--- src/rtl/danger_pkg.sv ---
// Shared constants for the obstacle renderer: type/kind codes, sprite sizes and baselines.
// Per-type geometry lookup used by every channel's geometry block.
package danger_pkg;

  typedef enum logic [2:0] {
    LOW_BIRD     = 3'd0,
    HIGH_BIRD    = 3'd1,
    SMALL_CACTUS = 3'd2,
    MANY_CACTUS  = 3'd3,
    BIG_CACTUS   = 3'd4,
    NOTHING      = 3'd5
  } dtype_e;

  typedef enum logic [1:0] {
    KIND_BIG   = 2'd0,
    KIND_SMALL = 2'd1,
    KIND_MANY  = 2'd2,
    KIND_BIRD  = 2'd3
  } kind_e;

  localparam int NUM_KIND = 4;

  localparam int BIG_W   = 27;
  localparam int BIG_H   = 50;
  localparam int SMALL_W = 19;
  localparam int SMALL_H = 36;
  localparam int MANY_W  = 77;
  localparam int MANY_H  = 49;
  localparam int BIRD_W  = 47;
  localparam int BIRD_H  = 42;

  localparam int Y_GROUND   = 298;
  localparam int Y_LOW_SKY  = 290;
  localparam int Y_HIGH_SKY = 250;

  // Second wing frame is stored directly after the first in the bird ROM.
  localparam int BIRD_FRAME_OFS = BIRD_W * BIRD_H;

  typedef struct packed {
    logic        valid;
    kind_e       kind;
    logic [10:0] w;
    logic [10:0] h;
    logic [10:0] ybase;
  } sprite_geom_t;

  function automatic sprite_geom_t type_geom(input logic [2:0] t);
    sprite_geom_t g;
    g = '{valid: 1'b0, kind: KIND_BIG, w: 11'd1, h: 11'd0, ybase: 11'd0};
    case (t)
      LOW_BIRD:     g = '{1'b1, KIND_BIRD,  11'(BIRD_W),  11'(BIRD_H),  11'(Y_LOW_SKY)};
      HIGH_BIRD:    g = '{1'b1, KIND_BIRD,  11'(BIRD_W),  11'(BIRD_H),  11'(Y_HIGH_SKY)};
      SMALL_CACTUS: g = '{1'b1, KIND_SMALL, 11'(SMALL_W), 11'(SMALL_H), 11'(Y_GROUND)};
      MANY_CACTUS:  g = '{1'b1, KIND_MANY,  11'(MANY_W),  11'(MANY_H),  11'(Y_GROUND)};
      BIG_CACTUS:   g = '{1'b1, KIND_BIG,   11'(BIG_W),   11'(BIG_H),   11'(Y_GROUND)};
      default:      g = '{valid: 1'b0, kind: KIND_BIG, w: 11'd1, h: 11'd0, ybase: 11'd0};
    endcase
    return g;
  endfunction

endpackage

--- src/rtl/danger_sprite_engine_if.sv ---
// Sprite ROM bus: one address/data lane per sprite kind (big, small, many, bird).
// The engine is the master; the ROM returns data one clock after the address.
interface danger_sprite_engine_if
  import danger_pkg::*;
#(
  parameter int ADDR_W  = 17,
  parameter int COLOR_W = 12
);
  logic [NUM_KIND*ADDR_W-1:0]  rom_addr;
  logic [NUM_KIND*COLOR_W-1:0] rom_data;

  modport master (output rom_addr, input rom_data);
  modport slave  (input rom_addr, output rom_data);
endinterface

--- src/rtl/danger_geom.sv ---
// Per-channel obstacle geometry: decides whether the scan position falls inside the
// channel's sprite box and forms the ROM address (row*W + col, plus wing frame for birds).
module danger_geom
  import danger_pkg::*;
#(
  parameter int ADDR_W = 17
) (
  input  logic [9:0]        pos_x_i,
  input  logic [2:0]        dtype_i,
  input  logic              den_i,
  input  logic [9:0]        h_cnt_i,
  input  logic [9:0]        v_cnt_i,
  input  logic              bird_frame_i,
  output logic              inside_o,
  output kind_e             kind_o,
  output logic [ADDR_W-1:0] addr_o
);

  sprite_geom_t g;
  logic signed [11:0] col;
  logic signed [11:0] row;

  // Signed column keeps left-clipped sprites correct: columns left of x=0 go negative.
  always_comb begin
    g   = type_geom(dtype_i);
    col = $signed({2'b00, h_cnt_i}) - ($signed({2'b00, pos_x_i}) - $signed({1'b0, g.w}));
    row = $signed({2'b00, v_cnt_i}) - ($signed({1'b0, g.ybase}) - $signed({1'b0, g.h}));
    inside_o = den_i && g.valid && (pos_x_i != 10'd0) &&
               (col >= 12'sd0) && (col < $signed({1'b0, g.w})) &&
               (row >= 12'sd0) && (row < $signed({1'b0, g.h}));
    kind_o = g.kind;
    addr_o = ADDR_W'($unsigned(row)) * ADDR_W'(g.w) + ADDR_W'($unsigned(col));
    if (bird_frame_i && (g.kind == KIND_BIRD)) begin
      addr_o = addr_o + ADDR_W'(BIRD_FRAME_OFS);
    end
  end

endmodule

--- src/rtl/danger_sprite_engine.sv ---
// Obstacle renderer: NUM_CH channels, per-kind ROM arbitration, 2-clock composited pixel.
// Optional macro BIRD_ANIM_EN adds a frame counter that alternates the bird wing frame.
module danger_sprite_engine
  import danger_pkg::*;
#(
  parameter int                 NUM_CH      = 3,
  parameter int                 COLOR_W     = 12,
  parameter logic [COLOR_W-1:0] TRANSPARENT = 12'hFFF,
  parameter int                 LATCH_LINE  = 308,
  parameter int                 ADDR_W      = 17
) (
  input  logic                  clk,
  input  logic                  rst,
  input  logic [NUM_CH*10-1:0]  pos_x_i,
  input  logic [NUM_CH*3-1:0]   dtype_i,
  input  logic [NUM_CH-1:0]     den_i,
  input  logic [9:0]            h_cnt_i,
  input  logic [9:0]            v_cnt_i,
  danger_sprite_engine_if.master rom_bus,
  output logic [COLOR_W-1:0]    pixel_o,
  output logic [NUM_CH-1:0]     hit_o
);

  localparam int IDX_W = (NUM_CH > 1) ? $clog2(NUM_CH) : 1;

  logic                   latch_line;
  logic [NUM_CH*10-1:0]   sh_pos_q;
  logic [NUM_CH*3-1:0]    sh_type_q;
  logic [NUM_CH-1:0]      sh_en_q;
  logic                   bird_frame;

  logic [NUM_CH-1:0]      inside_w;
  kind_e                  kind_w [NUM_CH];
  logic [ADDR_W-1:0]      addr_w [NUM_CH];

  logic [IDX_W-1:0]       owner_d [NUM_KIND];
  logic [NUM_KIND*ADDR_W-1:0] rom_addr_d;

  logic [NUM_CH-1:0]      ins_q;
  kind_e                  kind_q [NUM_CH];
  logic [IDX_W-1:0]       owner_q [NUM_KIND];
  logic [NUM_KIND*ADDR_W-1:0] rom_addr_hold_q;

  logic [COLOR_W-1:0]     sel_data;
  logic [COLOR_W-1:0]     pixel_d;
  logic [NUM_CH-1:0]      hit_d;
  logic [COLOR_W-1:0]     pixel_q;
  logic [NUM_CH-1:0]      hit_q;

  assign latch_line = (v_cnt_i == 10'(LATCH_LINE));

  // Shadow copy keeps every obstacle fixed for the whole visible frame.
  always_ff @(posedge clk or posedge rst) begin
    if (rst) begin
      sh_pos_q  <= '0;
      sh_type_q <= '0;
      sh_en_q   <= '0;
    end else if (latch_line) begin
      sh_pos_q  <= pos_x_i;
      sh_type_q <= dtype_i;
      sh_en_q   <= den_i;
    end
  end

`ifdef BIRD_ANIM_EN
  logic [4:0] frame_q;
  logic       latch_seen_q;

  always_ff @(posedge clk or posedge rst) begin
    if (rst) begin
      frame_q      <= '0;
      latch_seen_q <= 1'b0;
    end else begin
      latch_seen_q <= latch_line;
      if (latch_line && !latch_seen_q) begin
        frame_q <= frame_q + 5'd1;
      end
    end
  end

  assign bird_frame = frame_q[4];
`else
  assign bird_frame = 1'b0;
`endif

  for (genvar gi = 0; gi < NUM_CH; gi++) begin : g_ch
    danger_geom #(.ADDR_W(ADDR_W)) u_geom (
      .pos_x_i      (sh_pos_q[gi*10 +: 10]),
      .dtype_i      (sh_type_q[gi*3 +: 3]),
      .den_i        (sh_en_q[gi]),
      .h_cnt_i      (h_cnt_i),
      .v_cnt_i      (v_cnt_i),
      .bird_frame_i (bird_frame),
      .inside_o     (inside_w[gi]),
      .kind_o       (kind_w[gi]),
      .addr_o       (addr_w[gi])
    );
  end

  // Scan from the top channel down so the lowest inside channel wins each kind.
  always_comb begin
    rom_addr_d = rom_addr_hold_q;
    for (int k = 0; k < NUM_KIND; k++) begin
      owner_d[k] = '0;
      for (int ch = NUM_CH - 1; ch >= 0; ch--) begin
        if (inside_w[ch] && (kind_w[ch] == kind_e'(k))) begin
          owner_d[k] = IDX_W'(ch);
          rom_addr_d[k*ADDR_W +: ADDR_W] = addr_w[ch];
        end
      end
    end
  end

  assign rom_bus.rom_addr = rom_addr_d;

  always_ff @(posedge clk or posedge rst) begin
    if (rst) begin
      ins_q           <= '0;
      rom_addr_hold_q <= '0;
      for (int ch = 0; ch < NUM_CH; ch++) kind_q[ch] <= KIND_BIG;
      for (int k = 0; k < NUM_KIND; k++) owner_q[k] <= '0;
    end else begin
      ins_q           <= inside_w;
      rom_addr_hold_q <= rom_addr_d;
      for (int ch = 0; ch < NUM_CH; ch++) kind_q[ch] <= kind_w[ch];
      for (int k = 0; k < NUM_KIND; k++) owner_q[k] <= owner_d[k];
    end
  end

  always_comb begin
    pixel_d  = TRANSPARENT;
    hit_d    = '0;
    sel_data = '0;
    for (int ch = 0; ch < NUM_CH; ch++) begin
      sel_data = rom_bus.rom_data[int'(kind_q[ch])*COLOR_W +: COLOR_W];
      if (ins_q[ch] && (owner_q[kind_q[ch]] == IDX_W'(ch)) && (sel_data != TRANSPARENT)) begin
        hit_d[ch] = 1'b1;
        pixel_d   = pixel_d & sel_data;
      end
    end
  end

  always_ff @(posedge clk or posedge rst) begin
    if (rst) begin
      pixel_q <= TRANSPARENT;
      hit_q   <= '0;
    end else begin
      pixel_q <= pixel_d;
      hit_q   <= hit_d;
    end
  end

  assign pixel_o = pixel_q;
  assign hit_o   = hit_q;

endmodule
--- src/flat_wrapper.sv ---
// flat-port wrapper written by rule: the top's interface ports become plain ports
module danger_sprite_engine_flat import danger_pkg::*;
#(
  parameter int                 NUM_CH      = 3,
  parameter int                 COLOR_W     = 12,
  parameter logic [COLOR_W-1:0] TRANSPARENT = 12'hFFF,
  parameter int                 LATCH_LINE  = 308,
  parameter int                 ADDR_W      = 17
)
  (clk, rst, pos_x_i, dtype_i, den_i, h_cnt_i, v_cnt_i, pixel_o, hit_o, rom_bus_rom_addr, rom_bus_rom_data);
  danger_sprite_engine_if #(.ADDR_W(ADDR_W), .COLOR_W(COLOR_W)) rom_bus_i ();
  input  logic clk;
  input  logic rst;
  input  logic [NUM_CH*10-1:0] pos_x_i;
  input  logic [NUM_CH*3-1:0] dtype_i;
  input  logic [NUM_CH-1:0] den_i;
  input  logic [9:0] h_cnt_i;
  input  logic [9:0] v_cnt_i;
  output logic [COLOR_W-1:0] pixel_o;
  output logic [NUM_CH-1:0] hit_o;
  output wire logic [$bits(rom_bus_i.rom_addr)-1:0] rom_bus_rom_addr;
  input wire logic [$bits(rom_bus_i.rom_data)-1:0] rom_bus_rom_data;
  assign rom_bus_rom_addr = rom_bus_i.rom_addr;
  assign rom_bus_i.rom_data = rom_bus_rom_data;
  danger_sprite_engine #(.NUM_CH(NUM_CH), .COLOR_W(COLOR_W), .TRANSPARENT(TRANSPARENT), .LATCH_LINE(LATCH_LINE), .ADDR_W(ADDR_W)) u_core (.clk(clk), .rst(rst), .pos_x_i(pos_x_i), .dtype_i(dtype_i), .den_i(den_i), .h_cnt_i(h_cnt_i), .v_cnt_i(v_cnt_i), .rom_bus(rom_bus_i), .pixel_o(pixel_o), .hit_o(hit_o));
endmodule
--- config.mk ---
export PLATFORM = ihp-sg13g2
export DESIGN_NAME = danger_sprite_engine_flat
export DESIGN_NICKNAME = d
export VERILOG_FILES = /design/src/rtl/danger_pkg.sv /design/src/rtl/danger_sprite_engine_if.sv /design/src/rtl/danger_geom.sv /design/src/rtl/danger_sprite_engine.sv /design/src/flat_wrapper.sv
export SDC_FILE = /design/constraint.sdc
export NUM_CORES = 1
export LEC_CHECK = 0
export BUFFER_PORTS_ARGS = -buffer_cell sg13g2_buf_2
export CAP_MARGIN = 40
export CORE_ASPECT_RATIO = 0.7
export CORE_MARGIN = 17
export CORE_UTILIZATION = 30
export CTS_BUF_LIST = sg13g2_buf_8
export CTS_CLUSTER_SIZE = 5
export DETAILED_ROUTE_END_ITERATION = 6
export PLACE_DENSITY = 0.44
export SYNTH_ARGS = -nofsm -noshare
export SYNTH_HDL_FRONTEND = slang
export SYNTH_SLANG_ARGS = --single-unit
--- constraint.sdc ---
create_clock -name clk -period 6.6 [get_ports clk]
set_input_delay 0.33 -clock clk [delete_from_list [all_inputs] [get_ports clk]]
set_output_delay 0.33 -clock clk [all_outputs]
set_load 0.01 [all_outputs]
==> out/results.tsv <==
metric	value	unit
outcome	finished with violations	
violations	max-fanout violations	
first_iter_violations	1719	
min_period	6.028	ns
worst_path_largest_cell_delay	0.62	ns
antenna_found_initial	0	
p_sw_share	37.23	%
syn_area	44570	um2
cp_max_fo	8	
root_buffer	buf_8	
synth_seq_cells	142	
fin_crit_sh	91.34	%
critPathKind	flop to output pin	
overflow	0	
crit_chain	buf_1 > buf_1 > nor2_1 > xnor2_1 > nor3_1 > a221oi_1 > a221oi_1 > nor4_2 > nor2_2 > and3_1 > nor4_1 > nand4_1 > a21oi_2 > and2_1 > buf_1 > buf_1 > nand2_1 > o21ai_1 > buf_2	
finClkSkew	0.01582	ns
fmax	165.9	MHz
place.gp.congestion	0.5283	
port_buffers	194	
grt_util_all_layers	10.50	%
cts.sinks	142	
cts_tree	built	
route.metal3.wl	79.64	mm
wirelength_metal2	62.91	mm
wire_per_inst	39.40	um
drive_above_1_share	7.200	%
power	3478	uW
p_sw	1295	uW
cts_hold_buf	0	
synth_flop_cell	dfrbpq_1	
routed_wl	147.3	mm
worstPathRequired	6.27	ns
cp_common_cell	buf_1	
setup_viol	0	
io-pin-count	195	
min_path_type	primary input to flop	
dr_wl_metal4	3.935	mm
intPower	2177	uW
final_common_cell	nand2_1	
vias_per_cell	7.036	
slew_headroom	54.93	%
worstPathArrival	5.70	ns
htreeDepth	5	
numCtsBuffers	49	
placed_cells	3670	
clock_power_share	26.0	%
layout_common_cells	348 x nand2_1, 325 x o21ai_1, 282 x xnor2_1	
cp_slowest_cell	nor4_1	
via_count	26299	
final_antenna_net_count	0	
die_x	494.7	um
dpl.hpwl	123.8	mm
synth_nets	3869	
crit_buf_inv	5	
max-cap-violations	0	
die_y	356.5	um
firstDrtPassIters	6	
yosysSeqAreaShare	15.61	%
hold_viol_final	0	
grt_pass1_wl	208.6	mm
fp.dieArea	176400	um2
syn_to_final_growth	-0.1466	%
start_util	30.49	%
grt_pass1_vias	26386	
rows	84	
clock_latency	0.36	ns
grt_max_degree	17	
tns	0	ns
synth_cell_type_count	37	
utilization	30.45	%
vdd_ir_drop_max	2482	uV
synth_area_per_cell	11.86	um2
nNetsFinal	3836	
finalNonFillerCells	3738	
clk_pin_slew_worst_paths	0.04	ns
end_kind	output pin	
p_seq_share	33.8	%
start_kind	flop	
coreArea	146200	um2
yosysWarningCount	1	
tightest_slew	1.130	ns
cellLeakagePower	6.457	uW
power_density	78.15	nW/um2
clockBufferDepth	3	
post-route-drc-count	0	
syn_inst	3757	
drv_fanout	1	
rsz0062_at_grt	no	
critPathTopFamily	simple AND/OR/NAND/NOR gates	
power_frac_comb	40.2	%
maxSlewViolCount	0	
num_tap_cells	0	
-- worst min-delay path, stage by stage --
cell     delay [ns]
buf_2          0.06
nand2_1        0.03
o21ai_1        0.04
-- area by class of cell --
type	count	area, um2
antenna	2	10.89
clock buffer	49	1156
clock inverter	14	76.20
fill	10262	101700
inverter	122	664.1
multi-input combinational	2960	32020
sequential	142	6956
timing repair buffer	449	3620
-- path summary, 6_finish.rpt --
check                           depth (start not counted)                                   end                            startpoint  slack, ns
worst min register to register                          1  u_core.rom_addr_hold_q[46]$_DFF_PP0_  u_core.rom_addr_hold_q[46]$_DFF_PP0_       0.27
max in group asynchronous                               8       u_core.sh_pos_q[10]$_DFFE_PP0P_                                   rst       4.70
worst max-delay path                                   19                  rom_bus_rom_addr[52]       u_core.sh_type_q[2]$_DFFE_PP0P_       0.57
worst min-delay path                                    3       u_core.sh_pos_q[22]$_DFFE_PP0P_                           pos_x_i[22]       0.14
worst max register to register                         18  u_core.rom_addr_hold_q[52]$_DFF_PP0_       u_core.sh_type_q[2]$_DFFE_PP0P_       1.22
min in group asynchronous                               2  u_core.rom_addr_hold_q[28]$_DFF_PP0_                                   rst       0.39
-- power groups by stage --
stage                     clock, uW  sequential, uW  combinational (uW)
after floorplan                   0            1180                1030
after global placement            0            1190                1390
after detailed placement          0            1190                1390
after CTS                       913            1180                1390
after global routing            958            1180                1550
final                           905            1180                1400
-- sequential cells by signal, indices dropped and copies added, names as in the netlist --
register,count
u_core.pixel_o,12
u_core.kind_q,6
u_core.sh_type_q,9
u_core.ins_q,3
u_core.hit_o,3
u_core.sh_pos_q,30
u_core.rom_addr_hold_q,68
u_core.owner_q,8
u_core.sh_en_q,3
-- cells by family after synthesis --
kind of cell	after synthesis	synth area share (%)
mux	161	8.256
flops	142	15.61
buf+inv	655	12.58
compound gates	934	21.78
simple gates	1496	29.76
xor+xnor	369	12.02
-- per-layer routing --
metal / share of wire (%) / GRT usage [%] / vias up
Metal1: - / - / 13010
Metal2: 43 / 20.48 / 12607
Metal3: 54 / 21.12 / 652
Metal4: 2.7 / 0.1008 / 30
Metal5: 0.54 / 0.08433 / -
-- synth_stat cells, types with 22 or more instances --
cell | instances | area, um2
nand2_1 | 348 | 2526
o21ai_1 | 325 | 2948
buf_1 | 322 | 2337
xnor2_1 | 282 | 4093
a21oi_1 | 272 | 2468
nor2_1 | 269 | 1952
nand3_1 | 146 | 1325
dfrbpq_1 | 142 | 6956
buf_2 | 128 | 1161
mux2_1 | 123 | 2232
inv_1 | 122 | 664.1
and2_1 | 119 | 1080
a22oi_1 | 114 | 1237
nor3_1 | 114 | 1034
a221oi_1 | 113 | 1640
a21o_1 | 101 | 1283
nand2b_1 | 99 | 898.1
xor2_1 | 87 | 1263
nor2b_1 | 81 | 734.8
nand4_1 | 78 | 849.1
buf_4 | 64 | 929.0
or2_1 | 57 | 517.1
nor4_1 | 46 | 500.8
and3_1 | 41 | 520.7
mux4_1 | 38 | 1448
nand3b_1 | 25 | 317.5
or3_1 | 25 | 317.5
and4_1 | 22 | 319.3
-- through the flow --
| step | setup WS [ns] | hold WS, ns | instance area, um2 |
|---|---|---|---|
| 2_1_floorplan | 2.936 | 0.2781 | 44570 |
| 3_3_place_gp | 0.7074 | 0.2618 | 43220 |
| 3_5_place_dp | 0.7490 | 0.2643 | 43220 |
| 4_1_cts | 0.2971 | 0.07642 | 44450 |
| 5_1_grt | 0.08758 | 0.07054 | 44490 |
| 6_report | 0.5717 | 0.1350 | 44510 |
-- repair_timing --
item                                    CTS  global route
setup buffers                             0             3
resized for setup                         0             2
endpoints found under the setup margin    0            13
hold endpoints to repair                  0             0
Power figures use the tool's default switching activity.
